==> src/rtl/scroll_display_ctrl_pkg.sv <==
// Shared constants for the scrolling hex message display: message ROM,
// 7-segment glyph table, blanking patterns and digit-to-anode mapping.
package scroll_display_ctrl_pkg;

    localparam int MSG_LEN_DEFAULT = 16;

    typedef logic [3:0] hex_t;
    typedef logic [6:0] glyph_t;

    // Blanking patterns for the active-low anodes and segments
    localparam logic [3:0] ANODE_OFF = 4'b1111;
    localparam glyph_t     SEG_OFF   = 7'b1111111;

    // Message ROM: entry i holds character code i (listed 15 down to 0)
    localparam logic [15:0][3:0] MSG_ROM = {
        4'hF, 4'hE, 4'hD, 4'hC, 4'hB, 4'hA, 4'h9, 4'h8,
        4'h7, 4'h6, 4'h5, 4'h4, 4'h3, 4'h2, 4'h1, 4'h0
    };

    // Active-low {g,f,e,d,c,b,a} glyphs (listed F down to 0)
    localparam logic [15:0][6:0] GLYPHS = {
        7'b0001110, 7'b0000110, 7'b0100001, 7'b1000110,
        7'b0000011, 7'b0001000, 7'b0010000, 7'b0000000,
        7'b1111000, 7'b0000010, 7'b0010010, 7'b0011001,
        7'b0110000, 7'b0100100, 7'b1111001, 7'b1000000
    };

    // Anode pattern per digit slot; digit 0 is the leftmost (an[3])
    localparam logic [3:0][3:0] DIGIT_ANODE = {
        4'b1110, 4'b1101, 4'b1011, 4'b0111
    };

endpackage

==> src/rtl/scroll_display_ctrl_seg7.sv <==
// Hex code to active-low 7-segment glyph decoder, purely combinational.
import scroll_display_ctrl_pkg::*;

module hex_to_seg7 (
    input  logic [3:0] code,
    output logic [6:0] seg
);

    assign seg = GLYPHS[code];

endmodule

==> src/rtl/scroll_display_ctrl.sv <==
// Scrolls a 16-character hex message across a 4-digit multiplexed
// 7-segment display, advancing once per rising edge of a slow level.
import scroll_display_ctrl_pkg::*;

module scroll_display_ctrl #(
    parameter int MSG_LEN      = MSG_LEN_DEFAULT,
    parameter int REFRESH_BITS = 14
) (
    input  logic       clk,
    input  logic       reset,
    input  logic       tick_src,
    input  logic       pause,
    input  logic       step,
    output logic [3:0] an,
    output logic [6:0] seg,
    output logic [3:0] msg_ptr,
    output logic       advance
);

    localparam int CNT_W = REFRESH_BITS + 2;

    logic             sync1;
    logic             sync2;
    logic             prev;
    logic             primed;
    logic [1:0]       prime_cnt;
    logic             tick_edge;
    logic             do_adv;
    logic [CNT_W-1:0] refresh_cnt;
    logic [1:0]       digit;
    logic             slot_zero;
    logic [4:0]       char_sum;
    logic [3:0]       char_idx;
    hex_t             char_code;
    glyph_t           glyph;

    // Bring the slow level into the clock domain and keep its previous value
    always_ff @(posedge clk or posedge reset) begin
        if (reset) begin
            sync1 <= 1'b0;
            sync2 <= 1'b0;
            prev  <= 1'b0;
        end else begin
            sync1 <= tick_src;
            sync2 <= sync1;
            prev  <= sync2;
        end
    end

    // Ignore edges until the synchroniser pipeline holds real samples
    always_ff @(posedge clk or posedge reset) begin
        if (reset) begin
            prime_cnt <= 2'd0;
            primed    <= 1'b0;
        end else if (!primed) begin
            if (prime_cnt == 2'd2) begin
                primed <= 1'b1;
            end else begin
                prime_cnt <= prime_cnt + 2'd1;
            end
        end
    end

    assign tick_edge = sync2 & ~prev & primed;
    assign do_adv    = (tick_edge & ~pause) | step;

    // Message pointer and the one-cycle advance strobe
    always_ff @(posedge clk or posedge reset) begin
        if (reset) begin
            msg_ptr <= 4'd0;
            advance <= 1'b0;
        end else begin
            advance <= do_adv;
            if (do_adv) begin
                msg_ptr <= (msg_ptr == 4'(MSG_LEN - 1)) ? 4'd0 : msg_ptr + 4'd1;
            end
        end
    end

    // Free-running refresh counter: top two bits pick the digit
    always_ff @(posedge clk or posedge reset) begin
        if (reset) begin
            refresh_cnt <= '0;
        end else begin
            refresh_cnt <= refresh_cnt + CNT_W'(1);
        end
    end

    assign digit     = refresh_cnt[CNT_W-1 -: 2];
    assign slot_zero = (refresh_cnt[REFRESH_BITS-1:0] == '0);
    assign char_sum  = {1'b0, msg_ptr} + {3'b000, digit};
    assign char_idx  = (char_sum >= 5'(MSG_LEN)) ? 4'(char_sum - 5'(MSG_LEN))
                                                  : char_sum[3:0];
    assign char_code = MSG_ROM[char_idx];

    hex_to_seg7 u_glyph (
        .code (char_code),
        .seg  (glyph)
    );

    // Registered display drive, blanked on the first position of each slot
    always_ff @(posedge clk or posedge reset) begin
        if (reset) begin
            an  <= ANODE_OFF;
            seg <= SEG_OFF;
        end else if (slot_zero) begin
            an  <= ANODE_OFF;
            seg <= SEG_OFF;
        end else begin
            an  <= DIGIT_ANODE[digit];
            seg <= glyph;
        end
    end

endmodule

==> config.mk <==
export PLATFORM = asap7
export DESIGN_NAME = scroll_display_ctrl
export DESIGN_NICKNAME = d
export VERILOG_FILES = /design/src/rtl/scroll_display_ctrl_pkg.sv /design/src/rtl/scroll_display_ctrl_seg7.sv /design/src/rtl/scroll_display_ctrl.sv
export SDC_FILE = /design/constraint.sdc
export NUM_CORES = 1
export LEC_CHECK = 0
export BUFFER_PORTS_ARGS = -buffer_cell BUFx2_ASAP7_75t_R
export CORE_MARGIN = 2
export CORE_UTILIZATION = 50
export CORNER = TC
export CTS_CLUSTER_DIAMETER = 50
export DETAILED_ROUTE_END_ITERATION = 6
export GPL_TIMING_DRIVEN = 1
export HOLD_SLACK_MARGIN = 6.0
export PLACE_DENSITY = 0.74
export SETUP_SLACK_MARGIN = 5.0
export SYNTH_ARGS = -nofsm -noshare
export SYNTH_HDL_FRONTEND = slang
export SYNTH_SLANG_ARGS = --single-unit
==> constraint.sdc <==
# times in ps, capacitances in fF
create_clock -name clk -period 365 [get_ports clk]
set_input_delay 73 -clock clk [delete_from_list [all_inputs] [get_ports clk]]
set_output_delay 73 -clock clk [all_outputs]
set_load 5 [all_outputs]
==> summary.txt, run 1 <==
STA
  • Setup total negative slack: 0 ps
  • Fin crit share: 0.8902
  • Fmax: 3.078 GHz
  • Clock Skew: 4.156 ps
  • RSZ-0062 raised after global routing: no
  • Slew Limit Fails: 0
  • Worst-margin pin slew: 193.9 ps
  • Minimum clock period: 324.9 ps
  • Setup ws final: 40.07 ps
  • Final Setup Violations: 0
  • Final Hold Viols: 0
  • Rel. slew slack: 0.3939

GRT
  • Vias in the first global route: 1422
  • Largest net degree at the start of global routing: 21
  • M3 Resource Use GR: 0.07066
  • First-pass GRT wire length: 650 um
  • M4 GRT Util: 0.02053
  • Total GRT Usage: 0.03916
  • GRT busiest layer: M2
  • Grt M2 use: 0.09138
  • GR Overflow Total: 0

Hold path
  • Worst Hold End: sync1$_DFF_PP0_
  • Hold Path Depth: 1
  • Hold Crit Class: in -> reg
  • Hold path start: tick_src

Layout
  • Finished Layout Cells: 279
  • Area growth syn-to-layout: 21.04%
  • Most frequent cells in the layout: DFFASRHQNx1, TIEHIx1, INVx1
  • Inserted Diodes: 0
  • Layout cell share with drive strength beyond 1: 0.2907
  • Fin nets: 233

Yosys
  • Area contributors post-synth: DFFASRHQNx1, XOR2x2, INVx1
  • Post-synth cell types: 26
  • Post-Synthesis Cell Area: 26.26 um2
  • Mean Syn Cell Area: 0.1652 um2
  • Synth Register Bits: 38
  • Syn Inst Count: 159
  • Sequential area share after synthesis: 0.5486
  • Synth warn: 1
  • Synth area leader: DFFASRHQNx1
  • Share of the synthesized area in the top cell type: 0.5486

Status
  • Status: finished, final reports clean

Setup path
  • CP required: 397 ps
  • WP data arrival: 357 ps
  • CP Class: reg -> reg
  • Worst path cell trace: OR5x1 > OR4x2 > OR3x1 > OR4x1 > XNOR2x1
  • CP Buf/Inv Count: 0
  • Crit end category: register
  • CP max FO: 5
  • Reg2reg setup slack: 40 ps
  • Top delay family on crit path: simple AND/OR/NAND/NOR gates
  • CP max-delay cell: DFFASRHQNx1
  • Reg-to-Reg Start: refresh_cnt[2]$_DFF_PP0_
  • Startpoint types: register
  • Worst-case reg-to-reg path depth: 5
  • CP max stage delay: 77 ps
  • Reg-to-reg endpoint: refresh_cnt[15]$_DFF_PP0_

Clock network
  • H-tree level count: 2
  • Hold Buf Count CTS: 0
  • Clock slew at reported path FFs: 30 ps
  • CTS tree: done
  • Postcts setup bufs: 0
  • Num CTS Buffers: 5
  • Clock Tree Buf Depth: 2
  • Clock sink count: 38
  • Skew-Pair Late Insertion Delay: 51 ps
  • Root buffer cell: BUFx2
  • Post-CTS Resized: 0

Route
  • DRT iter0 DRCs: 31
  • 1st-pass router iterations: 4
  • Wirelength, routed: 368 um
  • Antenna-violating nets left: 0
  • Drt wl/cell: 1.319 um
  • Via count: 1489
  • DRC errors left: 0
  • Vias per Instance: 5.337

Power and ir drop
  • Leak Pwr: 20.76 nW
  • NetSw: 153.7 uW
  • Comb pwr share: 0.511
  • P_int: 224.9 uW
  • Sequential Power Share: 0.345
  • Peak supply drop: 0.002949 V
  • Total Power: 378.6 uW
  • Clk network pwr share: 0.144
  • P per Cell Area: 11910 mW/mm2
  • Sw frac: 0.4059

Die
  • Core footprint: 50.42 um2
  • Starting Density: 0.5208
  • I/O Pins: 21
  • Die ar.: 126.5 um2
  • Rows: 26
  • Die W: 11.25 um
  • Die height: 11.25 um

Placement
  • Pre-CTS setup slack: 40.48 ps
  • Port bufs: 20
  • Hpwl dp: 295.5 um
  • Placed Cells incl. Taps: 272
  • RePlAce Congestion: 0.5276

Run
  • Max-Cap Viols: 0
## Yosys cell counts (all sizes together)
cell type and n:
FA 1, AND4 4, XNOR2 8, AND5 1, INV 28, NOR3 1
AOI21 2, OR4 4, AND3 4, OR5 1, BUF 1, AO22 1
NOR2 8, OA21 1, XOR2 11, AO221 6, OR2 4, TIEHI 1
OAI21 6, AO21 6, OR3 12, DFFASRHQN 38, OA31 1, AND2 9
## state kept, by name (all words and copies together) (netlist names)
name         cells
advance          1
an               4
msg_ptr          4
prev             1
prime_cnt        2
primed           1
refresh_cnt     16
seg              7
sync1            1
sync2            1
## cell type report
cell class / instances / area [um2]
clock buffer: 7 / 0.5103
fill: 287 / 18.63
inverter: 28 / 1.225
multi-input combinational: 91 / 10.51
sequential: 38 / 14.41
tap: 52 / 1.516
tie: 38 / 1.662
timing repair buffer: 25 / 1.954
## power by group through the flow
stage          Clock, mW  Combinational, mW  Sequential, mW
5_1_grt           0.0605              0.204           0.132
4_1_cts           0.0563              0.195           0.131
3_5_place_dp           0              0.195           0.134
6_report          0.0545              0.193           0.131
3_3_place_gp           0              0.193           0.134
2_1_floorplan          0              0.158           0.136
## routing by layer
metal	vias up	routed length, um
M1	615	-
M2	802	151
M3	62	173
M4	10	35
M5	0	7
M6	0	0
M7	-	0
## worst max path at each step
| stage | depth (start not counted) | slack [ps] | to | from |
|---|---|---|---|---|
| after global placement | 5 | 47 | refresh_cnt[15]$_DFF_PP0_ | refresh_cnt[2]$_DFF_PP0_ |
| after detailed placement | 5 | 40 | refresh_cnt[15]$_DFF_PP0_ | refresh_cnt[2]$_DFF_PP0_ |
| after floorplan | 5 | 40 | refresh_cnt[15]$_DFF_PP0_ | refresh_cnt[0]$_DFF_PP0_ |
| final | 5 | 40 | refresh_cnt[15]$_DFF_PP0_ | refresh_cnt[2]$_DFF_PP0_ |
| after global routing | 5 | 29 | refresh_cnt[15]$_DFF_PP0_ | refresh_cnt[2]$_DFF_PP0_ |
| after CTS | 5 | 38 | refresh_cnt[15]$_DFF_PP0_ | refresh_cnt[2]$_DFF_PP0_ |
## kinds of logic after synthesis
group	Yosys count	synth area share
buf+inv	29	0.04942
simple gates	48	0.1699
compound gates	23	0.1061
other cells	1	0.001666
flops	38	0.5486
xor+xnor	19	0.1166
fa+ha+maj	1	0.007773
## through the flow
step | utilization | hold slack, ps | cell area [um2]
floorplan | - | 46.63 | 27.88
global placement | 0.6203 | 47.57 | 31.27
detailed placement | 0.6203 | 49.01 | 31.27
CTS | 0.6304 | 15.41 | 31.78
global route | 0.6304 | 11.49 | 31.78
finish | 0.6304 | 18.11 | 31.78
(Power assumes the default switching activity.)
==> run 2: changes to the inputs <==
- BUFFER_PORTS_ARGS: -buffer_cell BUFx2_ASAP7_75t_R -> not set
- DONT_BUFFER_PORTS: not set -> 1
- PLACE_DENSITY: 0.74 -> 0.71
==> run 2 against run 1 <==
  * Sequential cell count unchanged
  * Worst hold slack lost 1.7 ps
  * Via count is 0.13% higher
  * Non-clock buffer count decreased by 18
  * Cell count shrank 6.1%
  * Core utilization fell by 2.1 points
  * Critical path type unchanged
  * Largest cell class unchanged
  * Largest power group unchanged
  * Highest routed layer unchanged
==> summary.txt, run 2 (synthesis results as in run 1) <==
Route
  • Wirelength, routed: 389 um
  • M3 WL post-DR: 188 um
  • M4 WL post-DR: 40 um
  • 1st-pass router iterations: 4
  • DRC errors left: 0
  • Via count: 1491
  • Antenna-violating nets left: 0
  • Drt wl/cell: 1.485 um
  • M2 Wirelength: 149 um
  • DRT iter0 DRCs: 68
  • Vias per Instance: 5.691

GRT
  • First-pass GRT wire length: 648 um
  • GR Overflow Total: 0
  • Vias in the first global route: 1429
  • Total GRT Usage: 0.03961
  • Largest net degree at the start of global routing: 17

Layout
  • Most frequent cells in the layout: DFFASRHQNx1, TIEHIx1, INVx1
  • Inserted Diodes: 0
  • Biggest regs: refresh_cnt (16), seg (7)
  • Area growth syn-to-layout: 17.04%
  • Fin nets: 215
  • Final instance area: 30.73 um2
  • Layout cell share with drive strength beyond 1: 0.2333
  • Fill cells: 267
  • Number of flip-flops in the largest register: 16
  • Most flop-heavy register: refresh_cnt

Clock network
  • Clock sink count: 38
  • Root buffer cell: BUFx2
  • Post-CTS Resized: 0
  • Postcts setup bufs: 0
  • Num CTS Buffers: 5
  • Clock Tree Buf Depth: 2
  • Skew-Pair Late Insertion Delay: 52 ps
  • CTS tree: done
  • Clock slew at reported path FFs: 33 ps
  • H-tree level count: 2

STA
  • Slew Limit Fails: 0
  • Fmax: 3.084 GHz
  • Final Hold Viols: 0
  • Minimum clock period: 324.3 ps
  • Clock Skew: 5.347 ps
  • Rel. slew slack: 0.5492
  • Setup total negative slack: 0 ps
  • Fin crit share: 0.8885
  • Worst-margin pin slew: 144.3 ps
  • RSZ-0062 raised after global routing: no
  • Final Setup Violations: 0

Power and ir drop
  • Sequential Power Share: 0.343
  • P per Cell Area: 12420 mW/mm2
  • Leak Pwr: 19.60 nW
  • Comb pwr share: 0.463
  • Peak supply drop: 0.003307 V
  • Sw frac: 0.4018
  • Clk network pwr share: 0.194
  • NetSw: 153.3 uW
  • P_int: 228.3 uW

Setup path
  • CP max FO: 5
  • Startpoint types: register
  • CP Buf/Inv Count: 0
  • WP data arrival: 361 ps
  • Top delay family on crit path: simple AND/OR/NAND/NOR gates
  • Crit end category: register
  • CP max stage delay: 78 ps
  • CP max-delay cell: DFFASRHQNx1
  • CP Class: reg -> reg
  • Worst path cell trace: OR5x1 > OR4x2 > OR3x1 > OR3x1 > XNOR2x2
  • CP required: 401 ps
  • Cell mode on critical path: OR3x1

Placement
  • RePlAce Congestion: 0.5391
  • DP Area: 29.85 um2
  • Hpwl dp: 308.6 um
  • Port bufs: 0

Status
  • Status: finished, final reports clean

Die
  • I/O Pins: 21
  • Die height: 11.25 um
  • Die ar.: 126.5 um2
  • Core footprint: 50.42 um2
  • Die W: 11.25 um
  • Starting Density: 0.5208
  • Rows: 26

Run
  • Max-Cap Viols: 0

Hold path
  • Hold Crit Class: in -> reg
## run 2: cell count changes in the layout (fill, tap and decap cells not counted)
cell and change:
BUFx6f -1, BUFx8 +1, BUFx2 -20, BUFx3 +2
BUFx10 +1
## run 2: worst paths after layout
kind / start / end / slack (ps) / depth (start not counted)
max in group asynchronous: reset / refresh_cnt[11]$_DFF_PP0_ / 245 / 2
min reg2reg: sync1$_DFF_PP0_ / sync2$_DFF_PP0_ / 50 / 1
max: refresh_cnt[2]$_DFF_PP0_ / refresh_cnt[14]$_DFF_PP0_ / 41 / 5
max reg2reg: refresh_cnt[2]$_DFF_PP0_ / refresh_cnt[14]$_DFF_PP0_ / 41 / 5
min in group asynchronous: reset / an[1]$_DFF_PP1_ / 48 / 1
min: tick_src / sync1$_DFF_PP0_ / 16 / 1
## run 2: stage by stage
stage	utilization	hold slack, ps	total power [mW]	cells	worst slack [ps]
floorplan	-	46.63	0.2936	196	40.07
global placement	0.5920	48.34	0.3082	253	46.41
detailed placement	0.5920	51.22	0.3108	253	41.86
CTS	0.6096	14.23	0.3839	262	40.52
global route	0.6096	9.249	0.3966	262	31.32
finish	0.6096	16.37	0.3816	262	40.70
## run 2: area by class of cell
class / count / area [um2] / share of cell area
Tap cell: 52 / 1.516 / 0.04934
Timing Repair Buffer: 7 / 0.5978 / 0.01945
Tie cell: 38 / 1.662 / 0.05408
Sequential cell: 38 / 14.41 / 0.4687
Clock buffer: 8 / 0.8165 / 0.02657
Multi-Input combinational cell: 91 / 10.51 / 0.3420
Inverter: 28 / 1.225 / 0.03985
## run 2: metal layers
layer,share of wire,vias to the layer above,global-route usage
M7,0,-,0
M1,-,581,-
M5,0.026,0,0.01088
M6,0,0,0
M2,0.38,839,0.08066
M4,0.10,9,0.02437
M3,0.48,62,0.07802
## run 2: worst register-to-register path, stage delays in order, from the launching register on
cell and delay, ps:
DFFASRHQNx1 78, OR5x1 59, OR4x2 60, OR3x1 48, OR3x1 36, XNOR2x2 29
## run 2: repair_timing
action / CTS / global route
hold endpoints to repair: 1 / 0
hold buffers: 1 / 0
setup endpoints to repair: 0 / 0
## run 2: power by group through the flow
stage | combinational, mW | sequential [mW] | clock (mW)
after global placement | 0.174 | 0.134 | 0
final | 0.177 | 0.131 | 0.0741
after CTS | 0.177 | 0.131 | 0.0755
after floorplan | 0.158 | 0.136 | 0
after detailed placement | 0.176 | 0.134 | 0
after global routing | 0.185 | 0.132 | 0.0794
==> run 3: changes to the inputs <==
- CAP_MARGIN: not set -> 20
- RECOVER_POWER: not set -> 25
==> run 3 against run 2 <==
  * Maximum frequency about the same
  * Sequential share of layout area about the same
  * Core utilization decreased by 0.058 points
  * Setup slack is essentially flat
  * Combinational power barely moved
  * Routed wire length shrank 0.26%
  * Die area did not move
  * Sequential power is essentially flat
  * Critical path type unchanged
  * Critical endpoint unchanged
  * Largest cell class unchanged
==> summary.txt, run 3 (synthesis results as in run 1) <==
Placement
  • Placed Cells incl. Taps: 253
  • DP Area: 29.85 um2
  • RePlAce Congestion: 0.5391
  • Hpwl dp: 308.6 um
  • Port bufs: 0
  • Pre-CTS setup slack: 41.86 ps

STA
  • Minimum clock period: 324.3 ps
  • Final Setup Violations: 0
  • Fin crit share: 0.8886
  • Final Hold Viols: 0
  • Fmax: 3.083 GHz
  • Clock Skew: 5.347 ps
  • Setup ws final: 40.68 ps
  • Worst-margin pin slew: 143.4 ps
  • Slew Limit Fails: 0
  • Rel. slew slack: 0.5520
  • Setup total negative slack: 0 ps
  • RSZ-0062 raised after global routing: no

GRT
  • First-pass GRT wire length: 648 um
  • Total GRT Usage: 0.03961
  • Vias in the first global route: 1429
  • GR Overflow Total: 0
  • Largest net degree at the start of global routing: 17

Setup path
  • Critical path startpoint: refresh_cnt[2]$_DFF_PP0_
  • CP max FO: 5
  • Crit end category: register
  • CP Class: reg -> reg
  • WP data arrival: 361 ps
  • CP required: 401 ps
  • Reg2reg setup slack: 41 ps
  • Startpoint types: register
  • Reg-to-reg endpoint: refresh_cnt[14]$_DFF_PP0_
  • Worst-case reg-to-reg path depth: 5
  • Reg-to-Reg Start: refresh_cnt[2]$_DFF_PP0_

Clock network
  • Root buffer cell: BUFx2
  • Postcts setup bufs: 0
  • Num CTS Buffers: 5
  • CTS tree: done
  • Clock slew at reported path FFs: 33 ps
  • Skew-Pair Late Insertion Delay: 52 ps
  • Clock sink count: 38
  • Post-CTS Resized: 0
  • Clock Tree Buf Depth: 2
  • H-tree level count: 2

Power and ir drop
  • Total Power: 381.5 uW
  • P_int: 228.2 uW
  • Comb pwr share: 0.463
  • NetSw: 153.3 uW
  • Clk network pwr share: 0.194
  • Sw frac: 0.4019
  • Leak Pwr: 19.50 nW
  • Peak supply drop: 0.003307 V
  • Sequential Power Share: 0.343
  • P per Cell Area: 12430 mW/mm2

Run
  • Max-Cap Viols: 0

Hold path
  • Worst Hold End: sync1$_DFF_PP0_
  • Hold Crit Class: in -> reg
  • Hold path start: tick_src
  • Hold Path Depth: 1

Layout
  • Most frequent cells in the layout: DFFASRHQNx1, TIEHIx1, INVx1
  • Final instance area: 30.71 um2
  • Area growth syn-to-layout: 16.93%
  • Biggest regs: refresh_cnt (16), seg (7)
  • Number of flip-flops in the largest register: 16
  • Most flop-heavy register: refresh_cnt
  • Layout cell share with drive strength beyond 1: 0.2333
  • Finished Layout Cells: 262
  • Inserted Diodes: 0
  • Fin nets: 215

Die
  • Die height: 11.25 um
  • Die ar.: 126.5 um2
  • Core footprint: 50.42 um2
  • Die W: 11.25 um
  • Rows: 26
  • I/O Pins: 21
  • Starting Density: 0.5208

Route
  • 1st-pass router iterations: 4
  • DRT iter0 DRCs: 68
  • Max Used Layer: M5
  • Vias per Instance: 5.683
  • Wirelength, routed: 388 um
  • Via count: 1489
  • Antenna-violating nets left: 0
  • DRC errors left: 0
  • Drt wl/cell: 1.481 um
  • M3 WL post-DR: 187 um
  • M4 WL post-DR: 40 um
  • M2 Wirelength: 149 um

Status
  • Status: finished, final reports clean
run 3: metal layers:
layer,up-vias,global-route usage
M1,581,-
M2,837,0.08066
M3,62,0.07802
M4,9,0.02437
M5,0,0.01088
M6,0,0
M7,-,0
run 3: worst max-delay path by stage:
stage | to | cells past startpoint
after floorplan | refresh_cnt[15]$_DFF_PP0_ | 5
after global routing | refresh_cnt[15]$_DFF_PP0_ | 5
after detailed placement | refresh_cnt[15]$_DFF_PP0_ | 5
after CTS | refresh_cnt[14]$_DFF_PP0_ | 5
final | refresh_cnt[14]$_DFF_PP0_ | 5
after global placement | refresh_cnt[15]$_DFF_PP0_ | 5
run 3: worst max-delay path: stages (launching register included):
cell and delay (ps):
DFFASRHQNx1 78, OR5x1 59, OR4x2 60, OR3x1 47
OR3x1 35, XNOR2x2 29
run 3: through the flow:
step           hold slack [ps]  utilization
6_report                 16.37       0.6090
5_1_grt                  9.249       0.6090
4_1_cts                  14.23       0.6096
3_5_place_dp             51.22       0.5920
3_3_place_gp             48.34       0.5920
2_1_floorplan            46.63            -
run 3: area by class of cell:
type,count,area [um2]
tap,52,1.516
multi-input combinational,91,10.51
sequential,38,14.41
inverter,28,1.225
timing repair buffer,7,0.5686
fill,269,19.71
clock buffer,8,0.8165
tie,38,1.662
run 3: timing repair:
action                                 4_1_cts  5_1_grt
hold buffers                                 1        0
endpoints found under the hold margin        1        0
setup endpoints to repair                    0        0
run 3: power by group through the flow:
stage	Combinational (mW)	Sequential, mW	Clock [mW]
2_1_floorplan	0.158	0.136	0
3_3_place_gp	0.174	0.134	0
3_5_place_dp	0.176	0.134	0
4_1_cts	0.177	0.131	0.0755
5_1_grt	0.185	0.132	0.0794
6_report	0.177	0.131	0.0741
